$ cat src/rtl/instr_sequencer.sv
// Program sequencer: fetches words from a small RAM, runs JMP/JZ/JC/HALT
// itself and hands every other word to the core, then latches its result.
module instr_sequencer #(
  parameter int ADDR_W  = 4,
  parameter int RES_LAT = 1
) (
  input  logic              clk,
  input  logic              rst,
  input  logic              prog_we,
  input  logic [ADDR_W-1:0] prog_addr,
  input  logic [7:0]        prog_data,
  input  logic              start,
  input  logic              abort,
  input  logic [7:0]        result,
  input  logic              zero_flag,
  input  logic              carry_flag,
  input  logic              overflow_flag,
  output logic [7:0]        instr,
  output logic              instr_valid,
  output logic [ADDR_W-1:0] pc,
  output logic [7:0]        last_result,
  output logic              last_z,
  output logic              last_c,
  output logic              last_v,
  output logic              busy,
  output logic              done
);

  localparam int DEPTH = 2 ** ADDR_W;
  localparam int CW    = (RES_LAT > 1) ? $clog2(RES_LAT) : 1;

  typedef enum logic [2:0] {
    S_IDLE,
    S_FETCH,
    S_DECODE,
    S_ISSUE,
    S_WAIT,
    S_DONE
  } state_t;

  state_t            state, state_n;
  logic [7:0]        ram [DEPTH];
  logic [7:0]        ir;
  logic [CW-1:0]     cnt, cnt_n;
  logic [ADDR_W-1:0] pc_n, pc_inc, tgt;
  logic              cap;
  logic              quiet;

  assign pc_inc = pc + ADDR_W'(1);
  assign tgt    = ir[ADDR_W-1:0];
  assign quiet  = (state == S_IDLE) || (state == S_DONE);

  always_comb begin
    state_n = state;
    pc_n    = pc;
    cnt_n   = cnt;
    cap     = 1'b0;
    unique case (state)
      S_IDLE: begin
        if (start) begin
          pc_n    = '0;
          state_n = S_FETCH;
        end
      end
      S_FETCH: state_n = S_DECODE;
      S_DECODE: begin
        state_n = S_FETCH;
        unique case (1'b1)
          (ir == 8'hF0):     state_n = S_DONE;
          (ir[7:4] == 4'hD): pc_n = tgt;
          (ir[7:4] == 4'hE): pc_n = last_z ? tgt : pc_inc;
          (ir[7:4] == 4'hC): pc_n = last_c ? tgt : pc_inc;
          default:           state_n = S_ISSUE;
        endcase
      end
      S_ISSUE: begin
        cnt_n   = CW'(RES_LAT - 1);
        state_n = S_WAIT;
      end
      S_WAIT: begin
        if (cnt == '0) begin
          cap     = 1'b1;
          pc_n    = pc_inc;
          state_n = S_FETCH;
        end else begin
          cnt_n = cnt - CW'(1);
        end
      end
      S_DONE: begin
        if (start) begin
          pc_n    = '0;
          state_n = S_FETCH;
        end
      end
      default: state_n = S_IDLE;
    endcase
    // abort leaves pc where it was and drops any pending capture
    if (abort) begin
      state_n = S_IDLE;
      pc_n    = pc;
      cap     = 1'b0;
    end
  end

  always_ff @(posedge clk) begin
    if (rst) begin
      state       <= S_IDLE;
      pc          <= '0;
      ir          <= '0;
      cnt         <= '0;
      last_result <= '0;
      last_z      <= 1'b0;
      last_c      <= 1'b0;
      last_v      <= 1'b0;
    end else begin
      state <= state_n;
      pc    <= pc_n;
      cnt   <= cnt_n;
      if (state == S_FETCH) ir <= ram[pc];
      if (cap) begin
        last_result <= result;
        last_z      <= zero_flag;
        last_c      <= carry_flag;
        last_v      <= overflow_flag;
      end
    end
  end

  always_ff @(posedge clk) begin
    if (prog_we && quiet) ram[prog_addr] <= prog_data;
  end

  assign instr_valid = (state == S_ISSUE);
  assign instr       = instr_valid ? ir : 8'h00;
  assign busy        = !quiet;
  assign done        = (state == S_DONE);

endmodule

$ cat config.mk
export PLATFORM = ihp-sg13g2
export DESIGN_NAME = instr_sequencer
export DESIGN_NICKNAME = d
export VERILOG_FILES = /design/src/rtl/instr_sequencer.sv
export SDC_FILE = /design/constraint.sdc
export NUM_CORES = 1
export LEC_CHECK = 0
export BUFFER_PORTS_ARGS = -buffer_cell sg13g2_buf_2
export CORE_UTILIZATION = 41
export CTS_CLUSTER_SIZE = 6
export DETAILED_ROUTE_END_ITERATION = 6
export PLACE_DENSITY = 0.56
export SLEW_MARGIN = 20
export SYNTH_ARGS = -nofsm -noshare
export SYNTH_HDL_FRONTEND = slang
export SYNTH_SLANG_ARGS = --single-unit
$ cat constraint.sdc
create_clock -name clk -period 3.17 [get_ports clk]
set_input_delay 0.1585 -clock clk [delete_from_list [all_inputs] [get_ports clk]]
set_output_delay 0.1585 -clock clk [all_outputs]
set_load 0.01 [all_outputs]
==> impl_metrics.csv, run 1 <==
group,metric,value,unit
synth,yosysWarningCount,1,
timing,setup_viol,0,
synth,synth_flop_cell,"dfrbpq_1",
setup_path,arrival,2.00,ns
setup_path,crit_slowest_cell,"nor2b_1",
timing,drv_fanout,1,
timing,finalCriticalPeriod,1.75,ns
timing,whs,0.0557,ns
flow_run,cap_violations,0,
cells_and_area,final_cell_mix,"dfrbpq_1, tiehi, mux2_1",
floorplan,dieArea,0.0468,sq mm
global_route,grt_pass1_wl,38000,um
clock_network,cts_hold_buf,18,
cells_and_area,fill_cells,1707,
clock_network,clockBufferDepth,3,
cells_and_area,num_antenna_cells,0,
timing,tightest_slew,0.676,ns
clock_network,path_clk_slew,0.03,ns
floorplan,core,0.0321,sq mm
cells_and_area,nets,849,
cells_and_area,drive_gt1_share,13.1,%
synth,netlist_area,0.0135,sq mm
clock_network,cts_root_buffer,"buf_8",
global_route,grt_pass1_vias,5139,
setup_path,path_cells,"xnor2_1 > nand4_1 > nor2b_1 > mux2_1",
min_path,hold_class,"in -> reg",
timing,drv_slew,0,
drt,drt-wirelength-per-cell,30.2,um
floorplan,nWellTaps,0,
power_and_ir_drop,p_leak,1.09,uW
floorplan,start_util,42.0,%
setup_path,slowest_delay,0.60,ns
drt,drc_errors,0,
global_route,overflow,0,
drt,firstDrtPassIters,4,
placed_design,gp_congestion,0.516,
power_and_ir_drop,total_power,5930,uW
setup_path,endpoint_kind,"flip-flop",
timing,hold_violations,0,
clock_network,worstSkewPairLatency,0.38,ns
power_and_ir_drop,vdd_drop_max,3.24,mV
clock_network,cts.sinks,154,
synth,ys_seq_area_share,55.9,%
drt,drt_wl_total,24900,um
global_route,grt_antenna_before_repair,0,
timing,rsz0062_at_grt,"false",
timing,period_share,55.2,%
floorplan,die_w,216,um
run_status,violations,"fanout limit",
global_route,grt.total_usage,7.17,%
cells_and_area,area_growth,23.4,%
floorplan,io_pins,54,
clock_network,htreeDepth,5,
power_and_ir_drop,p_per_area,357,mW/mm^2
setup_path,start_kind,"flip-flop",
synth,netlist_instances,564,
setup_path,cp_max_fo,8,
floorplan,die_height,216,um
timing,maxSlewHeadroom,73.1,%
synth,ys_seq_elements,154,
setup_path,critPathRequiredTime,3.42,ns
timing,fin_setup_tns,0,ns
drt,vias,4746,
clock_network,cts_setup_buffers,0,
timing,skew,0.0154,ns
global_route,grt_max_degree,17,
drt,viasPerCell,5.75,
synth,yosysUniqueCellTypes,33,
run_status,outcome,"finished, violations left",
clock_network,numCtsBuffers,49,
placed_design,port_buffers,53,
drt,drtAntennaViolNets,0,
floorplan,rows,47,
setup_path,crit_type,"reg -> reg",
clock_network,ctsResizeCount,0,
synth,synth.avg_cell_area,23.9,sq um
timing,fmax,572,MHz
placed_design,place_hpwl,18100,um
drt,drt_iter0_drc,179,
clock_network,cts_tree,"done",
## path summary, 6_finish.rpt
kind | cells after the start | start | slack [ns] | to
hold / removal | 4 | start | 0.06 | state[2]
hold reg to reg | 2 | last_result[7] | 0.30 | last_result[7]
setup reg to reg | 4 | state[0] | 1.42 | ram[12][2]
setup / recovery | 4 | state[0] | 1.42 | ram[12][2]
## flip-flops by register name, summed over array words and instances, names as in the netlist
| register | cells |
|---|---|
| last_z | 1 |
| last_c | 1 |
| ram | 128 |
| ir | 8 |
| state | 3 |
| pc | 4 |
| last_v | 1 |
| last_result | 8 |
## final cells by class
class	count	area, sq um	area share [%]
clock buffer	49	1500	9.04
clock inverter	6	32.7	0.196
inverter	6	32.7	0.196
multi-input combinational	348	5370	32.2
sequential	154	7540	45.3
tie	154	1120	6.72
timing repair buffer	108	1050	6.28
## per-layer routing
layer	vias up	track usage, %	wire length (um)
Metal1	2524	-	-
Metal3	76	12.1	11700
Metal2	2144	17.1	12700
Metal4	2	0	503
Metal5	-	0	8
## worst max-delay path, delay by kind of cell, from the launching register on
family / cells / cell delay (ns)
flops: 1 / 0.26
mux: 1 / 0.29
simple gates: 2 / 0.87
xor+xnor: 1 / 0.21
## metrics by stage
| step | cells | util [%] | setup WS (ns) | instance area, sq um |
|---|---|---|---|---|
| after global placement | 752 | 46.1 | 1.49 | 14800 |
| after global routing | 825 | 51.8 | 1.22 | 16600 |
| after floorplan | 717 | - | 2.02 | 14600 |
| final | 825 | 51.8 | 1.42 | 16600 |
| after CTS | 825 | 51.8 | 1.38 | 16600 |
| after detailed placement | 752 | 46.1 | 1.41 | 14800 |
## power by group
part           switching [uW]  total, uW  internal, uW
Sequential                140       3300          3160
Clock                     664       2170          1500
Combinational             149        463           314
## synth_stat cells (2+ instances only)
master	count	area (sq um)
buf_1	29	210
inv_1	6	32.7
and3_1	2	25.4
or2_1	5	45.4
a22oi_1	12	130
or3_1	4	50.8
nor4_1	2	21.8
nor2_1	17	123
nor2b_2	2	25.4
dfrbpq_1	154	7540
a21oi_1	15	136
nand3_1	7	63.5
and2_1	13	118
a221oi_1	2	29.0
nand3b_1	3	38.1
buf_2	12	109
nor3_1	5	45.4
nand2_1	49	356
nor2b_1	7	63.5
mux2_1	147	2670
buf_4	12	174
nand2b_1	7	63.5
mux4_1	30	1140
nand4_1	6	65.3
o21ai_1	7	63.5
buf_8	2	47.2
## cell families after synthesis
kind of cell / Yosys count / share of synthesized area [%]
buffers and inverters: 61 / 4.25
xor gates and xnor gates: 1 / 0.108
and+or+nand+nor: 133 / 8.66
DFF: 154 / 55.9
muxes: 177 / 28.2
AOI/OAI and AO/OA: 37 / 2.75
other: 1 / 0.0538
Note: power is estimated with default switching activity, not from simulation.
==> run 2, diff against run 1 <==
ABC_AREA = 1   (was not set)
clock period = 1.7 ns   (was 3.17 ns; I/O delays follow)
==> run 2 against run 1 <==
The run still ends with fanout limit unresolved. Sequential power grew 84%. Total power grew 89%. Die area grew 9.2%. Combinational power grew 140%. Flip-flop and latch count is the same. Global-route usage grew 2.2 points. Clock skew shrank 0.0055 ns. Critical path depth grew 6.
==> impl_metrics.csv, run 2 <==
group,metric,value,unit
power_and_ir_drop,p_leak,1.18,uW
cells_and_area,num_antenna_cells,0,
setup_path,critPathRequiredTime,1.96,ns
timing,drv_slew,0,
cells_and_area,final_cell_mix,"nand2_1, nand3_1, dfrbpq_1, tiehi, buf_1",
global_route,grt_pass1_vias,7723,
setup_path,r2r_start,"state[2]",
floorplan,core,0.0360,sq mm
setup_path,reg2reg_depth,10,
cells_and_area,largest_register_ffs,128,
clock_network,cts_root_buffer,"buf_8",
power_and_ir_drop,vdd_drop_max,13.0,mV
timing,skew,0.00984,ns
cells_and_area,nets,1369,
setup_path,arrival,1.71,ns
flow_run,cap_violations,0,
setup_path,start_kind,"flip-flop",
floorplan,start_util,41.6,%
drt,drt_iter0_drc,426,
global_route,grt.total_usage,9.37,%
timing,fmax,689,MHz
floorplan,die_w,226,um
power_and_ir_drop,p_per_area,608,mW/mm^2
cells_and_area,area_growth,23.3,%
synth,synth_flop_cell,"dfrbpq_1",
cells_and_area,max_flop_register,"ram",
synth,synthMostInstantiatedCell,"nand2_1",
drt,drtAntennaViolNets,0,
timing,period_share,85.4,%
cells_and_area,final_common_cell,"nand2_1",
timing,hold_violations,0,
clock_network,ctsResizeCount,0,
timing,maxSlewHeadroom,87.7,%
clock_network,htreeDepth,5,
setup_path,r2r-end,"ram[1][0]",
timing,drv_fanout,1,
synth,synth.avg_cell_area,14.6,sq um
synth,synth_commonest_cells,"nand2_1, nand3_1, dfrbpq_1",
drt,vias,7363,
floorplan,dieArea,0.0511,sq mm
setup_path,worst-r2r-setup-slack,0.25,ns
synth,netlist_area,0.0150,sq mm
synth,yosysTopAreaCell,"dfrbpq_1",
synth,ys_seq_elements,154,
placed_design,gp_congestion,0.493,
clock_network,cts_tree,"done",
drt,drc_errors,0,
timing,fin_setup_tns,0,ns
placed_design,place_ws,0.239,ns
floorplan,rows,50,
timing,rsz0062_at_grt,"false",
placed_design,place_hpwl,26900,um
synth,ys_seq_area_share,50.4,%
drt,viasPerCell,5.47,
drt,firstDrtPassIters,4,
timing,tightest_slew,0.309,ns
cells_and_area,drive_gt1_share,11.4,%
synth,yosysUniqueCellTypes,28,
cells_and_area,finalInstanceArea,0.0185,sq mm
synth,ys_top_cells_by_area,"dfrbpq_1, nand2_1, nand3_1",
floorplan,die_height,226,um
cells_and_area,fill_cells,2173,
timing,setup_slack,0.249,ns
synth,synth_simple_gate_area_share,35.9,%
synth,synth.mux.area_fraction,0,%
setup_path,slowest_delay,0.24,ns
run_status,outcome,"finished, violations left",
floorplan,nWellTaps,0,
clock_network,clockBufferDepth,3,
global_route,grt_antenna_before_repair,0,
global_route,overflow,0,
global_route,grt_max_degree,17,
setup_path,endpoint_kind,"flip-flop",
timing,finalCriticalPeriod,1.45,ns
min_path,hold_class,"in -> reg",
clock_network,worstSkewPairLatency,0.38,ns
setup_path,crit_type,"reg -> reg",
synth,synth_comb_area_leader,"simple AND/OR/NAND/NOR gates",
min_path,min_from,"prog_addr[3]",
clock_network,cts.sinks,154,
synth,yosysWarningCount,1,
synth,netlist_instances,1023,
synth,synth.top_cell.area_share,50.4,%
synth,synthXorXnorAreaFrac,0.291,%
setup_path,path_buf_inv,3,
setup_path,crit_slowest_cell,"dfrbpq_1",
floorplan,io_pins,54,
clock_network,numCtsBuffers,49,
setup_path,crit_path_frequent_cell,"nor2_2",
timing,setup_viol,0,
min_path,holdPathStages,5,
min_path,worstHoldEndpoint,"ram[10][2]",
placed_design,port_buffers,53,
cells_and_area,reg.largest.list,"ram (128), ir (8), last_result (8)",
setup_path,cp_top_family,"simple AND/OR/NAND/NOR gates",
clock_network,path_clk_slew,0.03,ns
placed_design,placed_area,0.0166,sq mm
synth,synth_compound_area_share,5.60,%
drt,drt_wl_total,35600,um
drt,drt-wirelength-per-cell,26.5,um
setup_path,cp_max_fo,8,
global_route,grt_pass1_wl,54100,um
setup_path,path_cells,"inv_2 > nor2_2 > a22oi_1 > nor2b_2 > nand2b_2 > nor2_2 > buf_2 > buf_1 > nand3_1 > nand2_1",
run_status,violations,"fanout limit",
run 2: changes by cell type in the layout (fill, tap and decap cells not counted), moves of 29 or more:
cell      delta
nand2_1    +262
nand2b_1    +35
nor2_1      +29
inv_1       +33
mux4_1      -30
a21oi_1     +42
buf_1       +59
mux2_1     -147
nand3_1    +189
run 2: metrics by stage:
stage	total power (uW)	hold slack [ns]	util [%]	std cells
finish	11200	0.0178	51.3	1345
global route	11600	0.0261	51.3	1345
CTS	11300	0.00296	51.3	1345
detailed placement	7170	0.278	46.0	1267
global placement	7150	0.274	46.0	1267
floorplan	6770	0.199	-	1176
run 2: worst max-delay path by stage:
stage	slack, ns	endpoint	cells past startpoint	start
2_1_floorplan	0.64	ram[0][0]	10	state[0]
3_3_place_gp	0.27	ram[1][4]	10	state[2]
3_5_place_dp	0.24	ram[13][5]	10	state[2]
4_1_cts	0.23	ram[7][7]	10	state[2]
5_1_grt	0.12	ram[11][7]	10	state[2]
6_report	0.25	ram[1][0]	10	state[2]
run 2: worst reg2reg max path, stage delays in order (launching register included):
cell and delay [ns]:
dfrbpq_1 0.24, inv_2 0.05, nor2_2 0.06, a22oi_1 0.11
nor2b_2 0.10, nand2b_2 0.10, nor2_2 0.18, buf_2 0.17
buf_1 0.17, nand3_1 0.11, nand2_1 0.05
run 2: kinds of logic after synthesis:
logic type             Yosys count
buffers and inverters          118
XOR/XNOR                         3
flip-flops                     154
AND/OR/NAND/NOR                656
AO/OA/AOI/OAI                   91
other                            1
run 2: repair_timing:
action / CTS / global route
setup buffers: 0 / 0
endpoints found under the hold margin: 43 / 0
hold buffers: 23 / 0
run 2: final cells by class:
| type | instances | area [sq um] | share of cell area [%] |
|---|---|---|---|
| Timing Repair Buffer | 188 | 1770 | 9.56 |
| Clock buffer | 49 | 1500 | 8.14 |
| Sequential cell | 154 | 7540 | 40.8 |
| Inverter | 44 | 252 | 1.37 |
| Clock inverter | 6 | 32.7 | 0.177 |
| Multi-Input combinational cell | 750 | 6250 | 33.9 |
| Tie cell | 154 | 1120 | 6.05 |
run 2: power by group:
group	internal, uW	switching (uW)
Sequential	5810	267
Clock	2800	1270
Combinational	467	619
run 2: per-layer routing:
| metal | global-route usage (%) | wire length (um) | vias to the layer above | part of all wire [%] |
|---|---|---|---|---|
| Metal5 | 0 | 0 | - | 0 |
| Metal1 | - | - | 3923 | - |
| Metal4 | 0 | 677 | 0 | 1.9 |
| Metal2 | 22.1 | 17900 | 3327 | 50 |
| Metal3 | 16.0 | 17000 | 113 | 48 |
==> run 3, diff against run 2 <==
clock period = 1.59 ns   (was 1.7 ns; I/O delays follow)
==> run 3 against run 2 <==
The run still ends with fanout limit unresolved. Routed wire length down 1.9%. Final area up 0.57%. Via count up 0.50%. Count of clock-buffer cells in the layout unchanged. Sequential power up 6.4%. Total power up 6.8%. Clock skew down 0.0051 ns. Cell count up 1.0%. Core utilization up 0.29 points. Hold slack better by 0.070 ns. Global-route usage down 0.13 points. Register-to-register slack worse by 0.07 ns. Largest cell class unchanged.
==> impl_metrics.csv, run 3 (synthesis gave the netlist of run 2 again) <==
group,metric,value,unit
setup_path,slowest_delay,0.24,ns
cells_and_area,stdcell_count,1359,
timing,fin_setup_tns,0,ns
power_and_ir_drop,p_leak,1.17,uW
timing,hold_violations,0,
placed_design,dp.cells,1279,
setup_path,path_cells,"inv_2 > nor2_2 > a22oi_1 > nor2b_2 > nand2b_2 > nor2_2 > buf_1 > nand2_2 > nand2_1 > nand2_1",
floorplan,die_height,226,um
placed_design,gp_congestion,0.476,
global_route,grt_antenna_before_repair,0,
floorplan,nWellTaps,0,
clock_network,cts_setup_buffers,0,
floorplan,die_w,226,um
clock_network,cts_root_buffer,"buf_8",
setup_path,critPathRequiredTime,1.84,ns
clock_network,path_clk_slew,0.03,ns
timing,setup_viol,0,
clock_network,htreeDepth,5,
timing,skew,0.00475,ns
setup_path,crit_type,"reg -> reg",
run_status,violations,"fanout limit",
cells_and_area,multi_input_area,0.00625,sq mm
drt,drt_iter0_drc,391,
setup_path,start_kind,"flip-flop",
drt,drc_errors,0,
timing,drv_fanout,1,
clock_network,numCtsBuffers,49,
power_and_ir_drop,vdd_drop_max,8.21,mV
cells_and_area,area_growth,24.0,%
clock_network,clockBufferDepth,3,
drt,drt_wl_total,34900,um
clock_network,cts.sinks,154,
global_route,grt_pass1_wl,53100,um
placed_design,place_hpwl,26200,um
timing,finalCriticalPeriod,1.41,ns
cells_and_area,final_cell_mix,"nand2_1, nand3_1, dfrbpq_1, tiehi, buf_1",
floorplan,start_util,41.6,%
clock_network,worstSkewPairLatency,0.37,ns
clock_network,cts_tree,"done",
global_route,grt_pass1_vias,7648,
min_path,hold_class,"in -> reg",
setup_path,cp_max_fo,8,
placed_design,placed_area,0.0166,sq mm
drt,metal4_length,772,um
setup_path,endpoint_kind,"flip-flop",
timing,rsz0062_at_grt,"false",
cells_and_area,register_area,0.00754,sq mm
power_and_ir_drop,p_per_area,646,mW/mm^2
cells_and_area,final_common_cell,"nand2_1",
drt,drtAntennaViolNets,0,
drt,vias,7400,
timing,fmax,708,MHz
global_route,grt_max_degree,17,
drt,wl_metal2,17500,um
global_route,grt.total_usage,9.25,%
power_and_ir_drop,total_power,12000,uW
cells_and_area,num_antenna_cells,0,
cells_and_area,nets,1383,
drt,firstDrtPassIters,4,
floorplan,dieArea,0.0511,sq mm
global_route,overflow,0,
cells_and_area,max_flop_register,"ram",
placed_design,port_buffers,53,
floorplan,rows,50,
setup_path,crit_slowest_cell,"dfrbpq_1",
timing,period_share,88.8,%
cells_and_area,fill_cells,2180,
cells_and_area,drive_gt1_share,11.7,%
cells_and_area,reg.largest.list,"ram (128), ir (8), last_result (8)",
drt,drt-wirelength-per-cell,25.7,um
flow_run,cap_violations,0,
cells_and_area,largest_register_ffs,128,
setup_path,worst-r2r-setup-slack,0.18,ns
timing,maxSlewHeadroom,79.6,%
run_status,outcome,"finished, violations left",
drt,wl_metal3,16600,um
setup_path,arrival,1.66,ns
timing,tightest_slew,0.511,ns
timing,drv_slew,0,
floorplan,core,0.0360,sq mm
floorplan,io_pins,54,
cells_and_area,finalInstanceArea,0.0186,sq mm
drt,viasPerCell,5.45,
-- run 3: cell types whose count changed in the layout (fill, tap and decap cells not counted) --
cell           delta
buf_4             -2
buf_2             +9
buf_8             -1
dlygate4sd3_1     +2
buf_1             +6
-- run 3: critical path, delay by kind of cell (launching register included) --
| kind | cells | cell delay (ns) |
|---|---|---|
| buffers and inverters | 2 | 0.25 |
| and+or+nand+nor | 7 | 0.70 |
| DFF | 1 | 0.24 |
| AOI/OAI and AO/OA | 1 | 0.10 |
-- run 3: final timing paths --
kind | from | end | depth (start not counted)
max | state[2] | ram[2][5] | 10
min | prog_we | ram[11][5] | 6
max reg2reg | state[2] | ram[2][5] | 10
min reg2reg | ram[13][6] | ram[13][6] | 2
-- run 3: per-layer routing --
| metal | up-vias | share of wire (%) | GRT usage [%] |
|---|---|---|---|
| Metal3 | 120 | 48 | 15.6 |
| Metal5 | - | 0 | 0 |
| Metal1 | 3943 | - | - |
| Metal4 | 0 | 2.2 | 0.0600 |
| Metal2 | 3337 | 50 | 21.9 |
-- run 3: final cells by class --
| type | instances | area share (%) |
|---|---|---|
| clock buffer | 49 | 8.10 |
| clock inverter | 6 | 0.176 |
| inverter | 44 | 1.36 |
| multi-input combinational | 750 | 33.7 |
| sequential | 154 | 40.6 |
| tie | 154 | 6.02 |
| timing repair buffer | 202 | 10.1 |
-- run 3: power by group --
part | switching, uW | total (uW) | internal (uW)
clock | 1360 | 4360 | 2990
sequential | 262 | 6470 | 6210
combinational | 661 | 1170 | 505
total | 2290 | 12000 | 9710
-- run 3: per-stage QoR --
stage                     setup slack, ns  utilization [%]  hold WS, ns
final                               0.178             51.6       0.0875
after global routing               0.0262             51.6       0.0999
after CTS                           0.147             51.6       0.0717
after detailed placement            0.159             46.2        0.276
after global placement              0.183             46.2        0.275
after floorplan                     0.530                -        0.193
-- run 3: what timing repair did --
action	in CTS	in global routing
resized for setup	0	1
hold buffers	25	0
hold endpoints to repair	46	0
setup endpoints to repair	0	4
